The PDK used here is ASAP7 with modified .lib files: the timing, capacitance and power values were changed, while the .lef, .gds and wire RC files are unchanged. All results below are for the modified .lib, and differ from what the original PDK gives.

## src/rtl/mov_avg_pkg.sv

```systemverilog
// Shared definitions for the moving-average filter: window state encoding and default sizes.
// Latency: n/a (types and constants only).
// Backpressure: n/a.
package mov_avg_pkg;

  // Window state: FILL while fewer than N samples are held, RUN once the window is full.
  typedef enum logic {
    ST_FILL = 1'b0,
    ST_RUN  = 1'b1
  } state_e;

  localparam int DEF_DATA_W = 8;
  localparam int DEF_LOG2_N = 6;

endpackage

```

## src/rtl/mov_avg_filter_v2_sample_ring.sv

```systemverilog
// Sample ring: N x DATA_W storage holding the most recent window of samples.
// Latency: write lands on the next clk edge; the read is combinational from rd_addr.
// Backpressure: none; accepts a write on every cycle wr_en is high.
module sample_ring #(
  parameter int DATA_W = 8,
  parameter int ADDR_W = 6
) (
  input  logic              clk,
  input  logic              wr_en,
  input  logic [ADDR_W-1:0] wr_addr,
  input  logic [DATA_W-1:0] wr_dat,
  input  logic [ADDR_W-1:0] rd_addr,
  output logic [DATA_W-1:0] rd_dat
);

  localparam int DEPTH = 1 << ADDR_W;

  // Contents are never reset; FILL masking in the filter hides stale entries.
  logic [DATA_W-1:0] mem_q [DEPTH];

  // Single synchronous write port.
  always_ff @(posedge clk) begin
    if (wr_en) begin
      mem_q[wr_addr] <= wr_dat;
    end
  end

  assign rd_dat = mem_q[rd_addr];

endmodule

```

## src/rtl/mov_avg_filter_v2.sv

```systemverilog
// Moving average over the last 2**LOG2_N samples using a running sum and a sample ring.
// Latency: one cycle from in_valid to out_valid; out_data holds between results.
// Backpressure: none; a sample may be accepted every cycle, clear discards a concurrent sample.
module mov_avg_filter_v2
  import mov_avg_pkg::*;
#(
  parameter int DATA_W = DEF_DATA_W,
  parameter int LOG2_N = DEF_LOG2_N,
  parameter int ROUND  = 0
) (
  input  logic                     clk,
  input  logic                     rst_n,
  input  logic                     clear,
  input  logic                     in_valid,
  input  logic signed [DATA_W-1:0] in_data,
  output logic                     out_valid,
  output logic signed [DATA_W-1:0] out_data,
  output logic                     primed
);

  localparam int N     = 1 << LOG2_N;
  localparam int SUM_W = DATA_W + LOG2_N;

  // Rounding bias is half an LSB of the shifted result; the sum width always has room for it.
  localparam logic signed [SUM_W-1:0] HALF      = SUM_W'(ROUND != 0 ? N / 2 : 0);
  localparam logic        [LOG2_N:0]  FILL_FULL = (LOG2_N + 1)'(N);

  state_e                     state_q, state_d;
  logic signed [SUM_W-1:0]    sum_q, sum_d;
  logic        [LOG2_N-1:0]   wr_ptr_q, wr_ptr_d;
  logic        [LOG2_N:0]     fill_q, fill_d;
  logic                       out_valid_q, out_valid_d;
  logic signed [DATA_W-1:0]   out_data_q, out_data_d;

  logic                       ring_wr_en;
  logic        [DATA_W-1:0]   ring_rd_dat;
  logic signed [DATA_W-1:0]   oldest;
  logic signed [SUM_W-1:0]    in_ext;
  logic signed [SUM_W-1:0]    old_ext;
  logic signed [SUM_W-1:0]    sum_next;
  logic signed [SUM_W-1:0]    acc;
  logic                       unused_frac;

  sample_ring #(
    .DATA_W (DATA_W),
    .ADDR_W (LOG2_N)
  ) u_ring (
    .clk     (clk),
    .wr_en   (ring_wr_en),
    .wr_addr (wr_ptr_q),
    .wr_dat  (in_data),
    .rd_addr (wr_ptr_q),
    .rd_dat  (ring_rd_dat)
  );

  // Datapath: the slot about to be overwritten leaves the sum, but only once the window is full.
  always_comb begin
    oldest = '0;
    if (state_q == ST_RUN) begin
      oldest = ring_rd_dat;
    end
    in_ext   = {{LOG2_N{in_data[DATA_W-1]}}, in_data};
    old_ext  = {{LOG2_N{oldest[DATA_W-1]}}, oldest};
    sum_next = sum_q + in_ext - old_ext;
    acc      = sum_next + HALF;
  end

  // Dropping the low LOG2_N bits of the two's-complement sum is the arithmetic shift (floor).
  assign unused_frac = ^acc[LOG2_N-1:0];

  // Next-state: clear wins over a concurrent sample; idle cycles hold everything but out_valid.
  always_comb begin
    sum_d       = sum_q;
    wr_ptr_d    = wr_ptr_q;
    fill_d      = fill_q;
    state_d     = state_q;
    out_valid_d = 1'b0;
    out_data_d  = out_data_q;
    ring_wr_en  = 1'b0;
    if (clear) begin
      sum_d    = '0;
      wr_ptr_d = '0;
      fill_d   = '0;
      state_d  = ST_FILL;
    end else if (in_valid) begin
      ring_wr_en  = 1'b1;
      sum_d       = sum_next;
      wr_ptr_d    = wr_ptr_q + LOG2_N'(1);
      out_valid_d = 1'b1;
      out_data_d  = acc[SUM_W-1:LOG2_N];
      if (state_q == ST_FILL) begin
        fill_d = fill_q + (LOG2_N + 1)'(1);
        if (fill_d == FILL_FULL) begin
          state_d = ST_RUN;
        end
      end
    end
  end

  // State registers with synchronous active-low reset; ring storage is deliberately not reset.
  always_ff @(posedge clk) begin
    if (!rst_n) begin
      state_q     <= ST_FILL;
      sum_q       <= '0;
      wr_ptr_q    <= '0;
      fill_q      <= '0;
      out_valid_q <= 1'b0;
      out_data_q  <= '0;
    end else begin
      state_q     <= state_d;
      sum_q       <= sum_d;
      wr_ptr_q    <= wr_ptr_d;
      fill_q      <= fill_d;
      out_valid_q <= out_valid_d;
      out_data_q  <= out_data_d;
    end
  end

  assign out_valid = out_valid_q;
  assign out_data  = out_data_q;
  assign primed    = (state_q == ST_RUN);

endmodule

```

## config.mk

```make
export PLATFORM = asap7
export DESIGN_NAME = mov_avg_filter_v2
export DESIGN_NICKNAME = d
export VERILOG_FILES = /design/src/rtl/mov_avg_pkg.sv /design/src/rtl/mov_avg_filter_v2_sample_ring.sv /design/src/rtl/mov_avg_filter_v2.sv
export SDC_FILE = /design/constraint.sdc
export NUM_CORES = 1
export LEC_CHECK = 0
export BUFFER_PORTS_ARGS = -buffer_cell BUFx4_ASAP7_75t_R
export CAP_MARGIN = 10
export CORE_MARGIN = 2
export CORE_UTILIZATION = 35
export CORNER = WC
export CTS_CLUSTER_DIAMETER = 50
export DETAILED_ROUTE_END_ITERATION = 10
export GPL_TIMING_DRIVEN = 1
export PLACE_DENSITY = 0.59
export RECOVER_POWER = 100
export SLEW_MARGIN = 0
export SYNTH_ARGS = -nofsm -noshare
export SYNTH_HDL_FRONTEND = slang
export SYNTH_SLANG_ARGS = --single-unit
export WC_NLDM_LIB_FILES = /design/modified/asap7sc7p5t_AO_RVT_SS_nldm_211120.lib /design/modified/asap7sc7p5t_INVBUF_RVT_SS_nldm_220122.lib /design/modified/asap7sc7p5t_OA_RVT_SS_nldm_211120.lib /design/modified/asap7sc7p5t_SIMPLE_RVT_SS_nldm_211120.lib /design/modified/asap7sc7p5t_SEQ_RVT_SS_nldm_220123.lib
```

## constraint.sdc

```tcl
# times in ps, capacitances in fF
create_clock -name clk -period 880 [get_ports clk]
set_clock_uncertainty 15 [all_clocks]
set_input_delay 44 -clock clk [delete_from_list [all_inputs] [get_ports clk]]
set_output_delay 44 -clock clk [all_outputs]
set_load 0.5 [all_outputs]
```

## asap7_excerpts/config.mk

```make
# Some lines of asap7/config.mk
# The design's config.mk overrides what is set with ?=.
export DONT_USE_CELLS          = *x1p*_ASAP7* *xp*_ASAP7*
export DONT_USE_CELLS          += SDF* ICG*
export MIN_ROUTING_LAYER       ?= M2
export MIN_CLK_ROUTING_LAYER   ?= M4
export MAX_ROUTING_LAYER       ?= M7
```

## asap7_excerpts/tech.lef

```lef
# Some lines of asap7/lef/asap7_tech_1x_201209.lef
LAYER M1
  TYPE ROUTING ;
  DIRECTION VERTICAL ;
  PITCH 0.036 ;
  WIDTH 0.018 ;
END M1
LAYER M2
  TYPE ROUTING ;
  DIRECTION HORIZONTAL ;
  WIDTH 0.018 ;
  PITCH 0.045 0.036 ;
END M2
LAYER M3
  TYPE ROUTING ;
  DIRECTION VERTICAL ;
  PITCH 0.036 ;
  WIDTH 0.018 ;
END M3
LAYER M4
  TYPE ROUTING ;
  DIRECTION HORIZONTAL ;
  PITCH 0.048 ;
  WIDTH 0.024 ;
END M4
LAYER M5
  TYPE ROUTING ;
  DIRECTION VERTICAL ;
  PITCH 0.048 ;
  WIDTH 0.024 ;
END M5
LAYER M6
  TYPE ROUTING ;
  DIRECTION HORIZONTAL ;
  PITCH 0.064 ;
  WIDTH 0.032 ;
END M6
LAYER M7
  TYPE ROUTING ;
  DIRECTION VERTICAL ;
  PITCH 0.064 ;
  WIDTH 0.032 ;
  TYPE ROUTING ;
  DIRECTION VERTICAL ;
END M7
# Some lines of asap7/lef/asap7sc7p5t_28_R_1x_220121a.lef
SITE asap7sc7p5t
  CLASS CORE ;
  SIZE 0.054 BY 0.270 ;
END asap7sc7p5t
```

## asap7_excerpts/setRC.tcl

```tcl
# Some lines of asap7/setRC.tcl
# Resistance in kohm and capacitance in fF, per um of wire. Final timing uses extracted values instead.
set_layer_rc -layer M2 -resistance 4.62311E-02 -capacitance 1.84542E-01
set_layer_rc -layer M3 -resistance 3.63251E-02 -capacitance 1.53955E-01
set_layer_rc -layer M4 -resistance 2.03083E-02 -capacitance 1.89434E-01
set_layer_rc -layer M5 -resistance 1.93005E-02 -capacitance 1.71593E-01
set_layer_rc -layer M6 -resistance 1.18619E-02 -capacitance 1.76146E-01
set_layer_rc -layer M7 -resistance 1.25311E-02 -capacitance 1.47030E-01
set_wire_rc -signal -resistance 3.23151E-02 -capacitance 1.73323E-01
set_wire_rc -clock -resistance 5.13971E-02 -capacitance 1.44549E-01
```

## asap7_excerpts/modified/cells.lib

```liberty
/* Modified .lib (not the original ASAP7 values) */
/* An excerpt, not the whole library; the values are the modified ones that the flow read. It holds,
   for a selection of cell families, the type with the most total area after synthesis (run 1). It
   also covers part of the worst setup path after synthesis (run 1). Delay tables are given for some
   arcs of that path, cut to the rows and columns near its slews and loads. Of an arc's conditions,
   only those that set its delay on the path are kept. The other tables are samples, cut to their
   first index points. All files have the units and conditions of the first. Other cells, attributes
   and tables are omitted. */
/* /design/modified/asap7sc7p5t_AO_RVT_SS_nldm_211120.lib (modified) */
library (asap7sc7p5t_AO_RVT_SS_nldm_211120) {
  delay_model : table_lookup;
  capacitive_load_unit (1,ff);
  leakage_power_unit : "1pW";
  time_unit : "1ps";
  voltage_unit : "1V";
  nom_voltage : 0.63;
  lu_table_template (delay_template_7x7_x1) {
    variable_1 : input_net_transition;
    variable_2 : total_output_net_capacitance;
  }
  power_lut_template (power_template_7x7_x1) {
    variable_1 : input_transition_time;
    variable_2 : total_output_net_capacitance;
  }
  cell (AO21x1_ASAP7_75t_R) {
    area : 0.08748;
    leakage_power () {
      value : 893.519;
    }
    pin (Y) {
      direction : output;
      function : "(A1 * A2) + (B)";
      max_capacitance : 46.08;
      timing () {
        related_pin : "A1";
        timing_sense : positive_unate;
        timing_type : combinational;
        cell_fall (delay_template_7x7_x1) {
          index_1 ("5, 10, 20");
          index_2 ("0.72, 1.44");
          values ( \
            "16.9042, 19.5349", \
            "17.6974, 20.3597", \
            "19.3521, 21.9826" \
          );
        }
      }
      internal_power () {
        related_pin : "B";
        when : "(!A1 * !A2)";
        rise_power (power_template_7x7_x1) {
          index_1 ("5, 10, 20");
          index_2 ("0.72, 1.44");
          values ( \
            "0.0792647, 0.081865", \
            "0.0769687, 0.0796695", \
            "0.0727472, 0.0751369" \
          );
        }
      }
    }
    pin (A1) {
      direction : input;
      capacitance : 0.612262;
      rise_capacitance : 0.612262;
      fall_capacitance : 0.603401;
    }
    pin (A2) {
      direction : input;
      capacitance : 0.62862;
      rise_capacitance : 0.628337;
      fall_capacitance : 0.62862;
    }
    pin (B) {
      direction : input;
      capacitance : 0.629678;
      rise_capacitance : 0.625156;
      fall_capacitance : 0.629678;
    }
  }
}
/* /design/modified/asap7sc7p5t_INVBUF_RVT_SS_nldm_220122.lib (modified) */
library (asap7sc7p5t_INVBUF_RVT_SS_nldm_211120) {
  lu_table_template (delay_template_7x7_x1) {
    variable_1 : input_net_transition;
    variable_2 : total_output_net_capacitance;
  }
  cell (BUFx2_ASAP7_75t_R) {
    area : 0.0729;
    leakage_power () {
      value : 980.668;
    }
    pin (Y) {
      direction : output;
      function : "A";
      max_capacitance : 92.16;
      timing () {
        related_pin : "A";
        timing_sense : positive_unate;
        timing_type : combinational;
        cell_rise (delay_template_7x7_x1) {
          index_1 ("10, 20, 40, 80, 160");
          index_2 ("2.88, 5.76, 11.52");
          values ( \
            "16.7616, 21.829, 31.7738", \
            "18.6403, 23.7651, 33.6709", \
            "22.2578, 27.3874, 37.2487", \
            "27.7383, 32.9352, 42.866", \
            "35.3546, 40.591, 50.5816" \
          );
        }
      }
    }
    pin (A) {
      direction : input;
      capacitance : 0.44572;
      rise_capacitance : 0.44572;
      fall_capacitance : 0.44561;
    }
  }
  cell (INVx1_ASAP7_75t_R) {
    area : 0.04374;
    leakage_power () {
      value : 339.436;
    }
    pin (Y) {
      direction : output;
      function : "!A";
      max_capacitance : 46.08;
      timing () {
        related_pin : "A";
        timing_sense : negative_unate;
        timing_type : combinational;
        cell_rise (delay_template_7x7_x1) {
          index_1 ("5, 10, 20");
          index_2 ("0.72, 1.44, 2.88");
          values ( \
            "9.24051, 13.5997, 22.2072", \
            "10.8861, 15.2753, 23.8927", \
            "14.1453, 18.6268, 27.2635" \
          );
        }
      }
    }
    pin (A) {
      direction : input;
      capacitance : 0.491951;
      rise_capacitance : 0.491951;
      fall_capacitance : 0.491395;
    }
  }
}
/* /design/modified/asap7sc7p5t_OA_RVT_SS_nldm_211120.lib (modified) */
library (asap7sc7p5t_OA_RVT_SS_nldm_211120) {
  lu_table_template (delay_template_7x7_x1) {
    variable_1 : input_net_transition;
    variable_2 : total_output_net_capacitance;
  }
  cell (OA211x2_ASAP7_75t_R) {
    area : 0.11664;
    leakage_power () {
      value : 2334.51;
    }
    pin (Y) {
      direction : output;
      function : "(A1 * B * C) + (A2 * B * C)";
      max_capacitance : 92.16;
      timing () {
        related_pin : "C";
        timing_sense : positive_unate;
        timing_type : combinational;
        when : "(A1 * A2 * B)";
        cell_fall (delay_template_7x7_x1) {
          index_1 ("5, 10");
          index_2 ("1.44, 2.88, 5.76");
          values ( \
            "40.3745, 44.9841, 52.1808", \
            "41.5291, 46.1148, 53.308" \
          );
        }
      }
    }
    pin (A1) {
      direction : input;
      capacitance : 0.538496;
      rise_capacitance : 0.535564;
      fall_capacitance : 0.538496;
    }
    pin (A2) {
      direction : input;
      capacitance : 0.57287;
      rise_capacitance : 0.57287;
      fall_capacitance : 0.572334;
    }
    pin (B) {
      direction : input;
      capacitance : 0.434281;
      rise_capacitance : 0.434281;
      fall_capacitance : 0.428323;
    }
    pin (C) {
      direction : input;
      capacitance : 0.446436;
      rise_capacitance : 0.446436;
      fall_capacitance : 0.43824;
    }
  }
}
/* /design/modified/asap7sc7p5t_SIMPLE_RVT_SS_nldm_211120.lib (modified) */
library (asap7sc7p5t_SIMPLE_RVT_SS_nldm_211120) {
  lu_table_template (delay_template_7x7_x1) {
    variable_1 : input_net_transition;
    variable_2 : total_output_net_capacitance;
  }
  power_lut_template (power_template_7x7_x1) {
    variable_1 : input_transition_time;
    variable_2 : total_output_net_capacitance;
  }
  cell (AND2x2_ASAP7_75t_R) {
    area : 0.08748;
    leakage_power () {
      value : 1603.51;
    }
    pin (Y) {
      direction : output;
      function : "(A * B)";
      max_capacitance : 92.16;
    }
    pin (A) {
      direction : input;
      capacitance : 0.483296;
      rise_capacitance : 0.483296;
      fall_capacitance : 0.472126;
    }
    pin (B) {
      direction : input;
      capacitance : 0.529619;
      rise_capacitance : 0.529079;
      fall_capacitance : 0.529619;
    }
  }
  cell (AND3x1_ASAP7_75t_R) {
    area : 0.08748;
    pin (Y) {
      direction : output;
      function : "(A * B * C)";
      max_capacitance : 46.08;
      timing () {
        related_pin : "C";
        timing_sense : positive_unate;
        timing_type : combinational;
        cell_fall (delay_template_7x7_x1) {
          index_1 ("5, 10");
          index_2 ("0.72, 1.44");
          values ( \
            "17.1327, 20.2607", \
            "18.4149, 21.5484" \
          );
        }
      }
    }
    pin (A) {
      direction : input;
      capacitance : 0.592561;
      rise_capacitance : 0.59081;
      fall_capacitance : 0.592561;
    }
    pin (B) {
      direction : input;
      capacitance : 0.552024;
      rise_capacitance : 0.552024;
      fall_capacitance : 0.542143;
    }
    pin (C) {
      direction : input;
      capacitance : 0.55117;
      rise_capacitance : 0.55117;
      fall_capacitance : 0.53938;
    }
  }
  cell (FAx1_ASAP7_75t_R) {
    area : 0.20412;
    leakage_power () {
      value : 2902.81;
    }
    pin (CON) {
      direction : output;
      function : "(!A * !B) + (!A * !CI) + (!B * !CI)";
      max_capacitance : 46.08;
    }
    pin (SN) {
      direction : output;
      function : "(A * B * !CI) + (A * !B * CI) + (!A * B * CI) + (!A * !B * !CI)";
      max_capacitance : 46.08;
      timing () {
        related_pin : "CI";
        timing_sense : non_unate;
        timing_type : combinational;
        cell_fall (delay_template_7x7_x1) {
          index_1 ("40, 80");
          index_2 ("1.44, 2.88, 5.76");
          values ( \
            "47.4715, 71.2552, 118.56", \
            "54.0907, 78.2314, 124.69" \
          );
        }
      }
    }
    pin (A) {
      direction : input;
      capacitance : 1.39558;
      rise_capacitance : 1.39558;
      fall_capacitance : 1.39284;
    }
    pin (B) {
      direction : input;
      capacitance : 1.52701;
      rise_capacitance : 1.52616;
      fall_capacitance : 1.52701;
    }
    pin (CI) {
      direction : input;
      capacitance : 1.15876;
      rise_capacitance : 1.15494;
      fall_capacitance : 1.15876;
    }
  }
  cell (NAND2x1_ASAP7_75t_R) {
    area : 0.08748;
    leakage_power () {
      value : 979.104;
    }
    pin (Y) {
      direction : output;
      function : "(!A) + (!B)";
      max_capacitance : 46.08;
      timing () {
        related_pin : "B";
        timing_sense : negative_unate;
        timing_type : combinational;
        cell_fall (delay_template_7x7_x1) {
          index_1 ("10, 20, 40, 80");
          index_2 ("0.72, 1.44");
          values ( \
            "7.05929, 9.18436", \
            "9.01052, 11.432", \
            "11.6307, 14.9559", \
            "14.8881, 19.4495" \
          );
        }
      }
    }
    pin (A) {
      direction : input;
      capacitance : 0.758417;
      rise_capacitance : 0.758417;
      fall_capacitance : 0.731784;
    }
    pin (B) {
      direction : input;
      capacitance : 0.758044;
      rise_capacitance : 0.757969;
      fall_capacitance : 0.758044;
    }
  }
  cell (NOR2x1_ASAP7_75t_R) {
    area : 0.08748;
    leakage_power () {
      value : 716.841;
    }
    pin (Y) {
      direction : output;
      function : "(!A * !B)";
      max_capacitance : 46.08;
      timing () {
        related_pin : "A";
        timing_sense : negative_unate;
        timing_type : combinational;
        cell_rise (delay_template_7x7_x1) {
          index_1 ("5, 10, 20");
          index_2 ("0.72, 1.44, 2.88");
          values ( \
            "11.1558, 14.8758, 22.2348", \
            "12.4614, 16.2091, 23.5983", \
            "14.7218, 18.4974, 25.9316" \
          );
        }
      }
      internal_power () {
        related_pin : "B";
        rise_power (power_template_7x7_x1) {
          index_1 ("5, 10");
          index_2 ("0.72, 1.44");
          values ( \
            "0.14325, 0.145335", \
            "0.13941, 0.14191" \
          );
        }
      }
    }
    pin (A) {
      direction : input;
      capacitance : 1.10004;
      rise_capacitance : 1.06832;
      fall_capacitance : 1.10004;
    }
    pin (B) {
      direction : input;
      capacitance : 1.11812;
      rise_capacitance : 1.11812;
      fall_capacitance : 1.1161;
    }
  }
  cell (OR3x1_ASAP7_75t_R) {
    area : 0.08748;
    leakage_power () {
      value : 913.322;
    }
    pin (Y) {
      direction : output;
      function : "(A) + (B) + (C)";
      max_capacitance : 46.08;
      timing () {
        related_pin : "B";
        timing_sense : positive_unate;
        timing_type : combinational;
        cell_fall (delay_template_7x7_x1) {
          index_1 ("5, 10, 20");
          index_2 ("0.72, 1.44");
          values ( \
            "42.8318, 48.4014", \
            "43.9528, 49.5223", \
            "46.0756, 51.6508" \
          );
        }
      }
    }
    pin (A) {
      direction : input;
      capacitance : 0.472294;
      rise_capacitance : 0.472294;
      fall_capacitance : 0.471658;
    }
    pin (B) {
      direction : input;
      capacitance : 0.439377;
      rise_capacitance : 0.433706;
      fall_capacitance : 0.439377;
    }
    pin (C) {
      direction : input;
      capacitance : 0.439825;
      rise_capacitance : 0.432141;
      fall_capacitance : 0.439825;
    }
  }
  cell (XNOR2x2_ASAP7_75t_R) {
    area : 0.16038;
    leakage_power () {
      value : 1771.18;
    }
    pin (Y) {
      direction : output;
      function : "(A * B) + (!A * !B)";
      max_capacitance : 92.16;
    }
    pin (A) {
      direction : input;
      capacitance : 1.07361;
      rise_capacitance : 1.07264;
      fall_capacitance : 1.07361;
    }
    pin (B) {
      direction : input;
      capacitance : 1.02196;
      rise_capacitance : 1.02196;
      fall_capacitance : 0.920641;
    }
  }
  cell (XOR2x2_ASAP7_75t_R) {
    area : 0.16038;
    pin (Y) {
      direction : output;
      function : "(A * !B) + (!A * B)";
      max_capacitance : 92.16;
      timing () {
        related_pin : "B";
        timing_sense : negative_unate;
        timing_type : combinational;
        when : "A";
        cell_rise (delay_template_7x7_x1) {
          index_1 ("40, 80, 160");
          index_2 ("1.44, 2.88");
          values ( \
            "38.3573, 42.1759", \
            "44.6963, 48.5053", \
            "53.6617, 57.5139" \
          );
        }
      }
    }
    pin (A) {
      direction : input;
      capacitance : 1.00823;
      rise_capacitance : 0.932373;
      fall_capacitance : 1.00823;
    }
    pin (B) {
      direction : input;
      capacitance : 1.07238;
      rise_capacitance : 1.07238;
      fall_capacitance : 1.06285;
    }
  }
}
/* /design/modified/asap7sc7p5t_SEQ_RVT_SS_nldm_220123.lib (modified) */
library (asap7sc7p5t_SEQ_RVT_SS_nldm_220123) {
  lu_table_template (delay_template_7x7) {
    variable_1 : input_net_transition;
    variable_2 : total_output_net_capacitance;
  }
  power_lut_template (passive_power_template_7x1) {
    variable_1 : input_transition_time;
  }
  cell (DFFHQNx1_ASAP7_75t_R) {
    area : 0.2916;
    leakage_power () {
      value : 2392.66;
    }
    pin (QN) {
      direction : output;
      function : "IQN";
      max_capacitance : 46.08;
      timing () {
        related_pin : "CLK";
        timing_sense : non_unate;
        timing_type : rising_edge;
        cell_rise (delay_template_7x7) {
          index_1 ("5, 10, 20");
          index_2 ("2.88, 5.76, 11.52");
          values ( \
            "61.4423, 76.009, 102.228", \
            "62.6896, 77.2538, 103.475", \
            "65.2223, 79.7923, 106.008" \
          );
        }
      }
    }
    pin (CLK) {
      direction : input;
      capacitance : 0.531499;
      rise_capacitance : 0.531415;
      fall_capacitance : 0.531499;
      internal_power () {
        when : "(!D * !QN)";
        fall_power (passive_power_template_7x1) {
          index_1 ("5, 10, 20");
          values ( \
            "0.243703, 0.242567, 0.240355" \
          );
        }
      }
    }
    pin (D) {
      direction : input;
      capacitance : 0.624424;
      rise_capacitance : 0.624424;
      fall_capacitance : 0.617202;
    }
    ff (IQN,IQNN) {
      clocked_on : "CLK";
      next_state : "!D";
    }
  }
}
```

(results with the modified .lib)
# == Yosys cells after proc, flatten, opt, wreduce, memory -nomap -nowiden ==
# Memory sizes are Yosys's and may differ from the RTL's. A register that Yosys moved wholly into a read port is not among the register bits.
# Index checks and enable logic that the tools add are counted.
# word_totals
ff_bits,37
mem_bits_rw,512
input_bits,12
output_inout_bits,10
wordCells,27
mem_count,1
# op_classes
n_addsub,4
eq_ne,1
muxes,9
n_bitwise,3
n_reduce_logical,3
# mem_list
name,words,width,read_ports,rd_ports_with_merged_regs,write_ports,line_no,text
u_ring.mem_q,64,8,1,1,1,mov_avg_filter_v2_sample_ring.sv:19,logic [DATA_W-1:0] mem_q [DEPTH];
# ops
cell,n
adder 14 x 8 -> 14 bit,1
subtractor 14 x 8 -> 14 bit,1
2-to-1 mux 6 bit,2
2-to-1 mux 8 bit,1
"adder 7 x 1 -> 7 bit, second input constant",1
"== test 7 bit, second input constant",1
"adder 6 x 1 -> 6 bit, second input constant",1
2-to-1 mux 1 bit,6
AND reduction 2 bit,2
NOT 1 bit,3
OR reduction 2 bit,1

# == Depth between registers and ports, before layout ==
# Gate-level depths: netlist (run 1).
# depth
ltp_word,4
depth_mapped,24

# == By module ==
# From an unflattened synthesis (run 1), not the netlist that was laid out.
# unflattened
cells_unflattened,3079
area_unflattened_um2,384.766
# modules_own_cells
module,n_inst,cells_each,area_per_inst_um2
sample_ring,1,2754,344.103
mov_avg_filter_v2,1,325,40.664

# == Worst setup path before layout (run 1) ==
# No wires, ideal clock.
# synth_timing
path_type,flip-flop to flip-flop
start,reg (tool-made name)
end,reg out_data_q[7] (netlist: out_data[7])
arrival_ps,743.4
required_ps,858.4
setup_slack_ps,115.0
path_stages_with_launch,22
path_buffers,6
synth_period_minus_slack_ps,765.0
cell_sequence,DFFHQNx1 BUFx2 BUFx2 BUFx2 BUFx2 BUFx2 BUFx2 NAND2x1 OA211x2 OR3x1 AO21x1 AO21x1 AND3x1 OAI21x1 FAx1 XOR2x2 NAND2x1 OR3x1 OR3x1 OA211x2 AO21x1 OA211x2
# synth_rtl
item,line_no,text
to (signal assigned),mov_avg_filter_v2.sv:115,out_data_q <= out_data_d;
to (decl),mov_avg_filter_v2.sv:33,"logic signed [DATA_W-1:0] out_data_q, out_data_d;"

# == Cells and area after synthesis (run 1), for the excerpt's cell types ==
# synth_cells_by_type
cell_type,n,total_area_um2
DFFHQNx1,555,161.838
AO21x1,568,49.689
NOR2x1,454,39.716
OA211x2,215,25.078
NAND2x1,271,23.707
BUFx2,265,19.318
AND2x2,145,12.685
OR3x1,121,10.585
INVx1,208,9.098
AND3x1,81,7.086
FAx1,13,2.654
XNOR2x2,16,2.566
XOR2x2,12,1.925
types not in the excerpt (24),230,25.311
total,3154,391.254

# == Slew, load and delay along the worst setup path after synthesis (run 1) ==
# No wires, ideal clock.
# synth_launch
path_type,flip-flop to flip-flop
launch_clk_at_ps,0.0
# synth_path_arcs
cell_type,pins,edge_in_out,input_transition_ps,load_fF,arc_delay_ps,t_out_ps
DFFHQNx1,CLK->QN,rise->rise,0.0,3.12,61.4,61.4
BUFx2,A->Y,rise->rise,42.9,5.26,26.9,88.3
BUFx2,A->Y,rise->rise,22.9,5.43,23.7,112.0
BUFx2,A->Y,rise->rise,23.3,4.85,22.8,134.8
BUFx2,A->Y,rise->rise,21.3,7.27,26.6,161.4
BUFx2,A->Y,rise->rise,30.1,6.64,27.1,188.5
BUFx2,A->Y,rise->rise,27.9,7.26,27.8,216.2
NAND2x1,B->Y,rise->fall,30.1,0.43,9.2,225.4
OA211x2,B->Y,fall->fall,9.4,0.44,36.4,261.8
OR3x1,C->Y,fall->fall,14.1,0.60,44.7,306.5
AO21x1,A1->Y,fall->fall,17.9,0.60,18.6,325.0
AO21x1,A1->Y,fall->fall,8.1,0.54,16.7,341.8
AND3x1,C->Y,fall->fall,7.7,1.21,20.0,361.7
OAI21x1,A1->Y,fall->rise,13.2,6.93,41.7,403.4
FAx1,CI->SN,rise->fall,78.7,3.93,95.0,498.5
XOR2x2,B->Y,fall->rise,69.0,2.31,45.2,543.7
NAND2x1,B->Y,rise->fall,17.8,1.05,9.7,553.4
OR3x1,B->Y,fall->fall,10.8,1.01,46.4,599.7
OR3x1,C->Y,fall->fall,22.0,0.43,44.9,644.6
OA211x2,B->Y,fall->fall,16.1,2.02,42.9,687.5
AO21x1,A2->Y,fall->fall,20.0,0.44,17.6,705.2
OA211x2,C->Y,fall->fall,7.2,0.62,38.3,743.4
# synth_capture
arrival_ps,743.4
required_ps,858.4
setup_slack_ps,115.0

(results with the modified .lib)
==> load_flow_metrics.sql, run 1 <==
INSERT INTO impl_metrics (metric_group, metric, value, unit) VALUES
('routing', 'routed_wirelength', '8.80', 'mm'),
('synth', 'synth-async-reset-ratio', '0', ''),
('clocking', 'clkSinkCount', '555', ''),
('cells_and_area', 'fin_util', '0.364', ''),
('synth', 'synthDominantCellAreaShare', '0.414', ''),
('placement', 'place.gp.congestion', '0.558', ''),
('timing', 'max_slew.worst_pin.slew', '259', 'ps'),
('worst_setup_path', 'cp_slowest_cell', 'FAx1_ASAP7_75t_R', ''),
('routing', 'drt_pass1_iterations', '4', ''),
('min_path', 'hold_path.class', 'input port to flop', ''),
('grt', 'first_global_vias', '22300', ''),
('run', 'maxCapViolCount', '0', ''),
('timing', 'pins_over_slew_limit', '0', ''),
('worst_setup_path', 'cpLargestDelayFamily', 'simple AND/OR/NAND/NOR gates', ''),
('pwr', 'seqPwrFrac', '0.375', ''),
('synth', 'yosys_register_bits', '555', ''),
('timing', 'setup_failing_eps_final', '0', ''),
('synth', 'main_combinational_cell_family_by_area_after_synthesis', 'simple AND/OR/NAND/NOR gates', ''),
('pwr', 'clock_power_share', '0.509', ''),
('worst_setup_path', 'timing.critical_path.arrival', '868', 'ps'),
('timing', 'period_minus_slack', '826', 'ps'),
('die', 'die_x', '37.4', 'µm'),
('timing', 'tns', '0', 'ps'),
('worst_setup_path', 'crit_path_max_incr_delay', '93', 'ps'),
('die', 'core_area', '0.00111', 'mm²'),
('synth', 'post_synth.cell_area_avg', '0.124', 'µm²'),
('timing', 'worst_slew_margin_rel', '0.192', ''),
('cells_and_area', 'nFillCells', '5267', ''),
('timing', 'finalHoldViolations', '0', ''),
('synth', 'yosys.area_share.simple', '0.259', ''),
('worst_setup_path', 'worst_setup_path_end_kind', 'flop', ''),
('die', 'height_of_the_die', '37.4', 'µm'),
('routing', 'via_per_inst', '7.72', ''),
('cells_and_area', 'finish.cell_count_without_fillers', '3341', ''),
('pwr', 'cell_internal_pwr', '592', 'µW'),
('synth', 'post_synth_xor_area_fraction', '0.0119', ''),
('synth', 'syn-instance-count', '3154', ''),
('pwr', 'power_leakage', '3.80', 'µW'),
('clocking', 'path_clk_slew', '14', 'ps'),
('synth', 'most_frequent_cell_after_synthesis', 'AO21x1_ASAP7_75t_R', ''),
('synth', 'synth-adder-area-share', '0.00980', ''),
('min_path', 'holdCritStartpoint', 'in_data[3]', ''),
('die', 'floorplan.initialDensity', '0.353', ''),
('synth', 'netlist_area', '391', 'µm²'),
('routing', 'first_iter_violations', '602', ''),
('clocking', 'cts.path.max_buffers', '3', ''),
('synth', 'synth_compound_gate_area_share', '0.231', ''),
('cells_and_area', 'final-seq-area', '162', 'µm²'),
('clocking', 'cts_tree', 'done', ''),
('synth', 'synth-main-ff-cell', 'DFFHQNx1_ASAP7_75t_R', ''),
('cells_and_area', 'design.final.nets', '3030', ''),
('pwr', 'switching_power', '303', 'µW'),
('grt', 'groute.usage.overall', '0.0734', ''),
('pwr', 'ir_worst_vdd', '1.19', 'mV'),
('pwr', 'logic_gate_share_of_total_power', '0.116', ''),
('pwr', 'sw_frac_of_total', '0.337', ''),
('timing', 'post-route-period-util', '0.939', ''),
('placement', 'place.detailed.hpwl', '5.55', 'mm'),
('routing', 'routed-via-count', '25800', ''),
('cells_and_area', 'antenna_cells', '0', ''),
('timing', 'rsz_0062_raised_after_global_routing', 'false', ''),
('worst_setup_path', 'crit_chain', 'INVx2 > BUFx6f > OA211x2 > OR3x1 > AND3x1 > OR3x1 > AND3x1 > OAI21x1 > BUFx3 > FAx1 > XOR2x2 > NAND2x1 > OR3x1 > OR3x1 > OA211x2 > AO21x1 > OA211x2', ''),
('die', 'placement_rows', '123', ''),
('worst_setup_path', 'worstPathMaxFanout', '31', ''),
('cells_and_area', 'multi_input_area', '201', 'µm²'),
('placement', 'place.port_buffers', '21', ''),
('timing', 'achievable-frequency', '1210', 'MHz'),
('clocking', 'number_of_buffers_created_by_cts', '39', ''),
('routing', 'post_drt_wl_per_cell', '2.63', 'µm'),
('synth', 'synth.top_cells.by_area', 'DFFHQNx1_ASAP7_75t_R (41%), AO21x1_ASAP7_75t_R (13%), NOR2x1_ASAP7_75t_R (10%), OA211x2_ASAP7_75t_R (6.4%), NAND2x1_ASAP7_75t_R (6.1%)', ''),
('outcome', 'outcome', 'completed', '');
==> placed cells by master (no fill, tap or decap), drive strengths merged <==
| cell | instances |
|---|---|
| OA221 | 1 |
| AOI21 | 8 |
| AO222 | 2 |
| AND5 | 1 |
| NOR2 | 454 |
| AND3 | 81 |
| NAND3 | 1 |
| OR4 | 9 |
| MAJ | 9 |
| BUF | 127 |
| INV | 228 |
| AOI211 | 4 |
| AND4 | 12 |
| OR5 | 3 |
| NAND2 | 271 |
| OA21 | 81 |
| AO21 | 569 |
| AO33 | 6 |
| OR2 | 51 |
| OA31 | 4 |
| OR3 | 121 |
| OAI21 | 25 |
| AO32 | 1 |
| AO221 | 3 |
| AND2 | 148 |
| FA | 13 |
| XNOR2 | 17 |
| DFFHQN | 555 |
| XOR2 | 12 |
| OA211 | 215 |
| CKINVDC | 1 |
==> per-layer routing <==
metal | vias to the layer above | GRT usage | wire length [µm]
M3 | 1019 | 0.146 | 4120
M5 | 0 | 0.0100 | 133
M2 | 14600 | 0.187 | 3980
M1 | 10100 | - | -
M4 | 82 | 0.0125 | 571
M6 | 0 | 0 | 0
M7 | - | 0 | 0
==> metrics by stage <==
stage / power [µW] / setup WS (ps)
floorplan: 432 / 115
global placement: 447 / 91.2
detailed placement: 447 / 88.4
CTS: 904 / 81.9
global route: 927 / 30.0
finish: 898 / 53.8
==> flip-flops by register name, indices dropped and copies added (netlist names), named ones only <==
signal        cells
u_ring.mem_q    512
sum_q            14
out_data          8
fill_q            7
wr_ptr_q          6
out_valid         1
primed            1
==> worst reg2reg max path: stages, from the launching register on <==
cell and delay [ps]:
DFFHQNx3_ASAP7_75t_R 90, INVx2_ASAP7_75t_R 65, BUFx6f_ASAP7_75t_R 37, OA211x2_ASAP7_75t_R 56
OR3x1_ASAP7_75t_R 51, AND3x1_ASAP7_75t_R 24, OR3x1_ASAP7_75t_R 60, AND3x1_ASAP7_75t_R 31
OAI21x1_ASAP7_75t_R 15, BUFx3_ASAP7_75t_R 23, FAx1_ASAP7_75t_R 95, XOR2x2_ASAP7_75t_R 49
NAND2x1_ASAP7_75t_R 11, OR3x1_ASAP7_75t_R 48, OR3x1_ASAP7_75t_R 46, OA211x2_ASAP7_75t_R 44
AO21x1_ASAP7_75t_R 19, OA211x2_ASAP7_75t_R 39
==> cell type report <==
| cell class | count | share of cell area |
|---|---|---|
| Multi-Input combinational cell | 2122 | 0.497 |
| Clock inverter | 18 | 0.00462 |
| Timing Repair Buffer | 76 | 0.0186 |
| Sequential cell | 555 | 0.401 |
| Tap cell | 308 | 0.0223 |
| Clock buffer | 51 | 0.0335 |
| Inverter | 211 | 0.0231 |
==> path summary, 6_finish.rpt <==
check / endpoint / slack (ps) / cells past startpoint
worst max-delay path: out_data[7]$_SDFFE_PN0P_ / 54 / 17
worst min-delay path: u_ring.mem_q[60][3]$_DFFE_PP_ / 9 / 2
worst max register to register: out_data[7]$_SDFFE_PN0P_ / 54 / 17
worst min register to register: u_ring.mem_q[7][0]$_DFFE_PP_ / 39 / 1
==> timing repair <==
action / CTS / global route
gates resized for setup: 0 / 0
hold buffers: 7 / 0
endpoints found under the hold margin: 10 / 0
==> cells by family (layout without fill, tap and decap cells) <==
kind of cell / after synthesis / after routing
simple gates: 1152 / 1152
fa+ha+maj: 22 / 22
buf+inv: 477 / 356
xor+xnor: 29 / 29
flops: 555 / 555
compound gates: 919 / 919
==> power groups by stage <==
stage,combinational (µW),clock [µW],sequential (µW)
2_1_floorplan,90.1,0,342
3_3_place_gp,104,0,343
3_5_place_dp,104,0,343
4_1_cts,105,462,338
5_1_grt,110,480,337
6_report,104,457,337
(Power assumes the default switching activity.)
==> run 2: changes to the inputs <==
--- a/config.mk
+++ b/config.mk
@@ -5,6 +5,7 @@
 export SDC_FILE = /design/constraint.sdc
 export NUM_CORES = 1
 export LEC_CHECK = 0
+export ABC_AREA = 1
 export BUFFER_PORTS_ARGS = -buffer_cell BUFx4_ASAP7_75t_R
 export CAP_MARGIN = 10
 export CORE_MARGIN = 2
(results with the modified .lib)
==> run 2 against run 1 <==
  * Sequential cell count unchanged
  * Clock power increased by 2%
  * Routed wire length increased by 2.6%
  * Global-route usage increased by 0.18 points
  * Critical path type unchanged
  * Critical endpoint is now out_data[6]$_SDFFE_PN0P_
  * Highest routed layer unchanged
==> load_flow_metrics.sql, run 2 <==
INSERT INTO impl_metrics (metric_group, metric, value, unit) VALUES
('worst_setup_path', 'timing.critical_path.arrival', '776', 'ps'),
('clocking', 'clock_latency', '67', 'ps'),
('synth', 'synth_compound_gate_area_share', '0.287', ''),
('timing', 'rsz_0062_raised_after_global_routing', 'false', ''),
('placement', 'place.detailed.hpwl', '5.61', 'mm'),
('die', 'height_of_the_die', '37.4', 'µm'),
('worst_setup_path', 'criticalPathCategory', 'flop to flop', ''),
('routing', 'via_per_inst', '7.71', ''),
('worst_setup_path', 'worst_setup_path_start_kind', 'flop', ''),
('grt', 'grt_overflow', '0', ''),
('grt', 'first_global_vias', '22300', ''),
('worst_setup_path', 'worst-r2r-setup-slack', '139', 'ps'),
('die', 'die_x', '37.4', 'µm'),
('pwr', 'cell_internal_pwr', '597', 'µW'),
('cells_and_area', 'design.final.nets', '3065', ''),
('grt', 'groute.usage.overall', '0.0752', ''),
('cells_and_area', 'fraction_of_layout_cells_with_a_size_suffix_above_1', '0.147', ''),
('worst_setup_path', 'worst_setup_path_end_kind', 'flop', ''),
('timing', 'pins_over_slew_limit', '0', ''),
('die', 'floorplan.initialDensity', '0.353', ''),
('grt', 'first_pass_grt_wire_length', '13.4', 'mm'),
('synth', 'synth_cell_types', '39', ''),
('synth', 'netlist_area', '390', 'µm²'),
('clocking', 'cts_tree', 'done', ''),
('timing', 'worst_slew_margin_rel', '0.265', ''),
('pwr', 'clock_power_share', '0.516', ''),
('pwr', 'power_leakage', '3.71', 'µW'),
('synth', 'syn-instance-count', '3181', ''),
('clocking', 'clkSinkCount', '555', ''),
('synth', 'post_synth.cell_area_avg', '0.123', 'µm²'),
('pwr', 'power', '908', 'µW'),
('synth', 'main_combinational_cell_family_by_area_after_synthesis', 'compound AO/OA/AOI/OAI gates', ''),
('timing', 'max_slew.worst_pin.slew', '235', 'ps'),
('clocking', 'cts_max_level', '2', ''),
('cells_and_area', 'most-common-layout-cells', 'AO21x1_ASAP7_75t_R (765), DFFHQNx1_ASAP7_75t_R (553), NOR2x1_ASAP7_75t_R (387)', ''),
('synth', 'synth-async-reset-ratio', '0', ''),
('timing', 'final_critical_path_setup_slack', '139', 'ps'),
('routing', 'm3WireLength', '4.25', 'mm'),
('synth', 'yosysSeqAreaShare', '0.414', ''),
('placement', 'placed_cell_count', '3303', ''),
('timing', 'post-route-period-util', '0.842', ''),
('synth', 'post_synth_xor_area_fraction', '0.00579', ''),
('outcome', 'outcome', 'completed', ''),
('synth', 'synth-main-ff-cell', 'DFFHQNx1_ASAP7_75t_R', ''),
('run', 'maxCapViolCount', '0', ''),
('synth', 'synth_nets', '3206', ''),
('cells_and_area', 'nFillCells', '5342', ''),
('placement', 'place.gp.congestion', '0.553', ''),
('pwr', 'switching_power', '307', 'µW'),
('pwr', 'logic_gate_share_of_total_power', '0.116', ''),
('routing', 'top_layer', 'M5', ''),
('worst_setup_path', 'endpoint', 'out_data[6]$_SDFFE_PN0P_', ''),
('worst_setup_path', 'r2r.worst_path.cells', '23', ''),
('timing', 'achievable-frequency', '1350', 'MHz'),
('die', 'placement_rows', '123', ''),
('cells_and_area', 'antenna_cells', '0', ''),
('synth', 'synthDominantCellAreaShare', '0.414', ''),
('worst_setup_path', 'worstPathMaxFanout', '79', ''),
('routing', 'drc', '0', ''),
('pwr', 'power_per_cell_area', '2250', 'mW/mm²'),
('min_path', 'hold_path.class', 'input port to flop', ''),
('timing', 'period_minus_slack', '741', 'ps'),
('routing', 'wire_length_on_m2', '3.97', 'mm'),
('cells_and_area', 'largest_reg_flops', '512', ''),
('clocking', 'root_buffer', 'BUFx8_ASAP7_75t_R', ''),
('clocking', 'path_clk_slew', '12', 'ps'),
('pwr', 'seqPwrFrac', '0.368', ''),
('timing', 'tns', '0', 'ps'),
('cells_and_area', 'largest_register', 'u_ring.mem_q', ''),
('placement', 'place_ws', '170', 'ps'),
('synth', 'most_frequent_cell_after_synthesis', 'AO21x1_ASAP7_75t_R', ''),
('die', 'top_level_ports', '22', ''),
('worst_setup_path', 'worst-endpoint-required', '915', 'ps'),
('clocking', 'post_cts.resized_instances', '0', ''),
('synth', 'synth-adder-area-share', '0.00713', ''),
('clocking', 'post-cts-setup-buffers', '0', ''),
('cells_and_area', 'fin_util', '0.364', ''),
('routing', 'wl_m4', '672', 'µm'),
('clocking', 'cts.path.max_buffers', '3', ''),
('cells_and_area', 'area_delta_synth_final', '3.17', '%'),
('timing', 'finalHoldViolations', '0', ''),
('synth', 'yosys_register_bits', '555', ''),
('routing', 'routed_wirelength', '9.03', 'mm'),
('min_path', 'holdPathStages', '2', ''),
('routing', 'post_drt_wl_per_cell', '2.67', 'µm'),
('synth', 'synthesis.yosys.warnings', '1', ''),
('routing', 'first_iter_violations', '649', ''),
('routing', 'routed-via-count', '26100', ''),
('pwr', 'sw_frac_of_total', '0.338', ''),
('synth', 'synthDominantAreaCellType', 'DFFHQNx1_ASAP7_75t_R', ''),
('synth', 'synth.top_cells.by_area', 'DFFHQNx1_ASAP7_75t_R (41%), AO21x1_ASAP7_75t_R (17%), NOR2x1_ASAP7_75t_R (8.7%), NAND2x1_ASAP7_75t_R (7.8%), OA21x2_ASAP7_75t_R (6.1%)', ''),
('pwr', 'ir_worst_vdd', '1.32', 'mV'),
('cells_and_area', 'final_common_cell', 'AO21x1_ASAP7_75t_R', ''),
('synth', 'synth_common_cells', 'AO21x1_ASAP7_75t_R (765), DFFHQNx1_ASAP7_75t_R (555), NOR2x1_ASAP7_75t_R (387)', ''),
('worst_setup_path', 'reg2reg_to', 'out_data[6]$_SDFFE_PN0P_', ''),
('placement', 'place.port_buffers', '21', ''),
('clocking', 'number_of_buffers_created_by_cts', '39', ''),
('die', 'core_area', '0.00111', 'mm²'),
('die', 'floorplan.die_area', '0.00140', 'mm²'),
('synth', 'yosys.area_share.simple', '0.207', ''),
('routing', 'ant_nets', '0', ''),
('grt', 'grt_start_max_net_pins', '108', ''),
('clocking', 'cts_hold_repair.buffers', '4', ''),
('timing', 'setup_failing_eps_final', '0', ''),
('cells_and_area', 'finish.cell_count_without_fillers', '3377', ''),
('routing', 'drt_pass1_iterations', '4', '');
[run 2: cell count changes after synthesis, sizes merged, moves of 62 or more]
| cell | change |
|---|---|
| OA21 | +151 |
| AOI21 | +92 |
| NOR2 | -67 |
| AO21 | +196 |
| NAND2 | +85 |
| OR3 | -74 |
| OA211 | -204 |
| AND2 | -101 |
| INV | +62 |
[run 2: cell type report]
| type | instances | area [µm²] | share of cell area |
|---|---|---|---|
| Multi-Input combinational cell | 2112 | 198 | 0.491 |
| Tap cell | 308 | 8.98 | 0.0223 |
| Clock inverter | 8 | 1.53 | 0.00380 |
| Sequential cell | 555 | 162 | 0.402 |
| Inverter | 273 | 12.3 | 0.0305 |
| Timing Repair Buffer | 59 | 5.85 | 0.0145 |
| Clock buffer | 62 | 14.7 | 0.0364 |
[run 2: power by group through the flow]
stage               clock (µW)  combinational (µW)  sequential (µW)
floorplan                    0                90.4              339
global placement             0                 106              340
detailed placement           0                 106              340
CTS                        473                 106              334
global route               489                 111              334
finish                     468                 105              334
[run 2: worst min-delay path by stage]
stage | from | end | slack (ps)
after global routing | in_data[6] | u_ring.mem_q[36][6]$_DFFE_PP_ | 3
after floorplan | sum_q[10]$_SDFFE_PP0P_ | sum_q[10]$_SDFFE_PP0P_ | 43
final | in_data[6] | u_ring.mem_q[36][6]$_DFFE_PP_ | 6
after detailed placement | sum_q[8]$_SDFFE_PP0P_ | sum_q[8]$_SDFFE_PP0P_ | 45
after global placement | out_data[3]$_SDFFE_PN0P_ | out_data[3]$_SDFFE_PN0P_ | 45
after CTS | in_data[6] | u_ring.mem_q[36][6]$_DFFE_PP_ | 3
[run 2: cell families after synthesis]
kind of cell,Yosys count
buffers and inverters,514
XOR/XNOR,14
flip-flops,555
AO/OA/AOI/OAI,1177
AND/OR/NAND/NOR,907
adder cells (fa/ha/maj),14
[run 2: metrics by stage]
| step | instance area (µm²) | hold slack, ps |
|---|---|---|
| after global routing | 403 | 3.04 |
| after CTS | 403 | 2.84 |
| after floorplan | 390 | 43.2 |
| after detailed placement | 387 | 45.1 |
| final | 403 | 5.92 |
| after global placement | 387 | 44.9 |
[run 2: critical path, cell delays in order, from the launching register on]
cell and delay [ps]:
DFFHQNx1_ASAP7_75t_R 92, INVx11_ASAP7_75t_R 55, BUFx6f_ASAP7_75t_R 31, OA21x2_ASAP7_75t_R 42, OAI21x1_ASAP7_75t_R 9, AOI21x1_ASAP7_75t_R 10
OR3x1_ASAP7_75t_R 55, AO21x1_ASAP7_75t_R 25, AO21x1_ASAP7_75t_R 22, AO21x1_ASAP7_75t_R 21, FAx1_ASAP7_75t_R 54, NOR2x1_ASAP7_75t_R 27
INVx1_ASAP7_75t_R 17, NAND2x1_ASAP7_75t_R 15, NOR2x1_ASAP7_75t_R 15, AO21x1_ASAP7_75t_R 22, AO21x1_ASAP7_75t_R 18, AND2x2_ASAP7_75t_R 24
AO21x1_ASAP7_75t_R 22, AO21x1_ASAP7_75t_R 22, NAND2x1_ASAP7_75t_R 12, AOI22x1_ASAP7_75t_R 10, XNOR2x2_ASAP7_75t_R 30, AOI21x1_ASAP7_75t_R 10
[run 2: metal layers]
metal,GRT usage,vias to the layer above
M5,0.00955,0
M2,0.192,14700
M1,-,10100
M4,0.0132,102
M6,0,0
M3,0.150,1149
M7,0,-
==> run 3: changes to the inputs <==
==> constraint.sdc (replaced) <==
# times in ps, capacitances in fF
create_clock -name clk -period 714 [get_ports clk]
set_clock_uncertainty 15 [all_clocks]
set_input_delay 35.7 -clock clk [delete_from_list [all_inputs] [get_ports clk]]
set_output_delay 35.7 -clock clk [all_outputs]
set_load 0.5 [all_outputs]
(results with the modified .lib)
==> run 3 against run 2 <==
  * Worst setup slack lost 110 ps
  * Via count grew 1.1%
  * Clock-buffer cell count fell by 2
  * Die area is the same
  * Sequential share of layout area down 0.45 points
  * Routed wire length rose by 0.56%
  * Sequential power is 23% higher
  * Maximum frequency grew 7.8%
  * Critical path depth rose by 2
  * Non-clock buffer count increased by 45
  * Clock power grew 27%
  * Register-to-register slack got worse by 110 ps
  * Largest cell class unchanged
==> load_flow_metrics.sql, run 3 (synthesized netlist as in run 2, its figures left out) <==
INSERT INTO impl_metrics (metric_group, metric, value, unit) VALUES
('outcome', 'outcome', 'completed', ''),
('placement', 'place.detailed.hpwl', '5.83', 'mm'),
('routing', 'ant_nets', '0', ''),
('cells_and_area', 'antenna_cells', '0', ''),
('clocking', 'post_cts.resized_instances', '0', ''),
('worst_setup_path', 'cp_slowest_cell', 'DFFHQNx3_ASAP7_75t_R', ''),
('worst_setup_path', 'timing.critical_path.arrival', '721', 'ps'),
('cells_and_area', 'largest_register', 'u_ring.mem_q', ''),
('placement', 'placed_cell_count', '3339', ''),
('die', 'top_level_ports', '22', ''),
('min_path', 'holdPathStages', '3', ''),
('worst_setup_path', 'r2r.worst_path.cells', '25', ''),
('timing', 'setup_failing_eps_final', '0', ''),
('pwr', 'ir_worst_vdd', '1.46', 'mV'),
('grt', 'groute.usage.overall', '0.0755', ''),
('worst_setup_path', 'worst-r2r-setup-slack', '26', 'ps'),
('cells_and_area', 'area_delta_synth_final', '4.37', '%'),
('die', 'placement_rows', '123', ''),
('grt', 'grt_start_max_net_pins', '47', ''),
('worst_setup_path', 'worst_setup_path_start_kind', 'flop', ''),
('routing', 'm3WireLength', '4.38', 'mm'),
('routing', 'wire_length_on_m2', '3.97', 'mm'),
('worst_setup_path', 'reg2reg_to', 'out_data[6]$_SDFFE_PN0P_', ''),
('die', 'floorplan.initialDensity', '0.353', ''),
('grt', 'grt_overflow', '0', ''),
('clocking', 'clkSinkCount', '555', ''),
('grt', 'first_pass_grt_wire_length', '13.4', 'mm'),
('cells_and_area', 'fraction_of_layout_cells_with_a_size_suffix_above_1', '0.159', ''),
('placement', 'place.port_buffers', '21', ''),
('clocking', 'root_buffer', 'BUFx8_ASAP7_75t_R', ''),
('placement', 'place.gp.congestion', '0.568', ''),
('worst_setup_path', 'worst-endpoint-required', '748', 'ps'),
('routing', 'drc', '0', ''),
('cells_and_area', 'finish.cell_count_without_fillers', '3420', ''),
('clocking', 'path_clk_slew', '12', 'ps'),
('clocking', 'cts.path.max_buffers', '3', ''),
('routing', 'post_drt_wl_per_cell', '2.65', 'µm'),
('pwr', 'power_leakage', '3.78', 'µW'),
('routing', 'drt_pass1_iterations', '4', ''),
('timing', 'achievable-frequency', '1450', 'MHz'),
('min_path', 'holdCritStartpoint', 'in_data[0]', ''),
('cells_and_area', 'most-common-layout-cells', 'AO21x1_ASAP7_75t_R (765), DFFHQNx1_ASAP7_75t_R (552), NOR2x1_ASAP7_75t_R (387)', ''),
('routing', 'routed_wirelength', '9.08', 'mm'),
('pwr', 'power_per_cell_area', '2800', 'mW/mm²'),
('worst_setup_path', 'worst_setup_path_end_kind', 'flop', ''),
('worst_setup_path', 'path_buf_inv', '4', ''),
('die', 'core_area', '0.00111', 'mm²'),
('die', 'floorplan.die_area', '0.00140', 'mm²'),
('run', 'maxCapViolCount', '0', ''),
('routing', 'routed-via-count', '26300', ''),
('timing', 'tns', '0', 'ps'),
('clocking', 'clock_latency', '68', 'ps'),
('die', 'die_x', '37.4', 'µm'),
('routing', 'first_iter_violations', '556', ''),
('routing', 'wl_m4', '593', 'µm'),
('worst_setup_path', 'criticalPathCategory', 'flop to flop', ''),
('cells_and_area', 'design.final.nets', '3110', ''),
('timing', 'pins_over_slew_limit', '0', ''),
('timing', 'finalHoldViolations', '0', ''),
('timing', 'rsz_0062_raised_after_global_routing', 'false', ''),
('clocking', 'cts_tree', 'done', ''),
('min_path', 'endpoint_of_the_worst_hold_path', 'u_ring.mem_q[51][0]$_DFFE_PP_', ''),
('routing', 'via_per_inst', '7.70', ''),
('timing', 'period_minus_slack', '688', 'ps'),
('timing', 'max_slew.worst_pin.slew', '245', 'ps'),
('timing', 'post-route-period-util', '0.963', ''),
('worst_setup_path', 'crit_path_max_incr_delay', '86', 'ps'),
('worst_setup_path', 'worstPathMaxFanout', '45', ''),
('clocking', 'cts_max_level', '2', ''),
('cells_and_area', 'nFillCells', '5301', ''),
('grt', 'first_global_vias', '22700', ''),
('cells_and_area', 'largest_reg_flops', '512', ''),
('clocking', 'number_of_buffers_created_by_cts', '39', ''),
('worst_setup_path', 'crit_path_frequent_cell', 'AO21x1_ASAP7_75t_R', ''),
('cells_and_area', 'final_common_cell', 'AO21x1_ASAP7_75t_R', ''),
('worst_setup_path', 'cpLargestDelayFamily', 'compound AO/OA/AOI/OAI gates', ''),
('die', 'height_of_the_die', '37.4', 'µm'),
('min_path', 'hold_path.class', 'input port to flop', ''),
('timing', 'worst_slew_margin_rel', '0.234', '');
==> run 3: cell types whose count changed in the layout (fill, tap and decap cells not counted), sizes merged <==
cell	change
INV	+2
CKINVDC	-2
BUF	+43
==> run 3: repair_timing <==
action,CTS,global route
setup buffers,0,2
endpoints found under the hold margin,53,0
endpoints found under the setup margin,0,2
hold buffers,11,0
==> run 3: how the worst max path moves through the flow <==
stage | slack (ps) | end | start | depth (start not counted)
after floorplan | 62 | sum_q[12]$_SDFFE_PP0P_ | flop | 26
final | 26 | out_data[6]$_SDFFE_PN0P_ | flop | 25
after global routing | 7 | sum_q[13]$_SDFFE_PP0P_ | flop | 18
after CTS | 27 | out_data[6]$_SDFFE_PN0P_ | flop | 24
after global placement | 26 | sum_q[12]$_SDFFE_PP0P_ | flop | 24
after detailed placement | 26 | sum_q[12]$_SDFFE_PP0P_ | flop | 24
==> run 3: power breakdown <==
group	internal [µW]	switching [µW]	leakage, µW
clock	306	290	0.181
sequential	404	5.30	1.31
combinational	48.4	81.9	2.29
total	758	377	3.78
==> run 3: worst reg2reg max path, stage delays in order (launching register included) <==
cell and delay, ps:
DFFHQNx3_ASAP7_75t_R 86, BUFx6f_ASAP7_75t_R 33, BUFx3_ASAP7_75t_R 48, AO21x1_ASAP7_75t_R 23, AO21x1_ASAP7_75t_R 18, AND3x1_ASAP7_75t_R 17, OR3x1_ASAP7_75t_R 45, AOI21x1_ASAP7_75t_R 14
AO21x1_ASAP7_75t_R 19, AO22x1_ASAP7_75t_R 25, NAND2x1_ASAP7_75t_R 12, FAx1_ASAP7_75t_R 40, BUFx2_ASAP7_75t_R 18, NAND2x1_ASAP7_75t_R 8, INVx1_ASAP7_75t_R 21, OR2x2_ASAP7_75t_R 46
NOR2x1_ASAP7_75t_R 13, AO21x1_ASAP7_75t_R 20, AO21x1_ASAP7_75t_R 16, AND2x2_ASAP7_75t_R 24, AO21x1_ASAP7_75t_R 20, AO21x1_ASAP7_75t_R 21, NAND2x1_ASAP7_75t_R 10, AOI22x1_ASAP7_75t_R 13
XNOR2x2_ASAP7_75t_R 38, AOI21x1_ASAP7_75t_R 10
==> run 3: cell type report <==
class / instances / area (µm²) / area share
multi-input combinational: 2112 / 198 / 0.485
sequential: 555 / 162 / 0.397
clock buffer: 60 / 15.6 / 0.0383
inverter: 273 / 12.3 / 0.0302
timing repair buffer: 104 / 10.0 / 0.0246
tap: 308 / 8.98 / 0.0220
clock inverter: 8 / 1.01 / 0.00247
==> run 3: per-layer routing <==
layer  GRT usage  part of all wire  vias to the layer above
M7             0                 0                        -
M6             0                 0                        0
M5       0.00859             0.015                        2
M4        0.0117             0.065                      110
M3         0.154              0.48                     1132
M2         0.191              0.44                    14900
M1             -                 -                    10200
==> run 3: per-stage QoR <==
stage	hold WS (ps)	utilization	power [µW]	cell area, µm²	setup slack (ps)
2_1_floorplan	43.2	-	529	390	62.3
3_3_place_gp	44.5	0.353	551	390	26.0
3_5_place_dp	44.9	0.353	551	390	26.2
4_1_cts	0.648	0.368	1140	407	27.1
5_1_grt	1.72	0.368	1170	408	6.83
6_report	5.50	0.368	1140	408	26.2
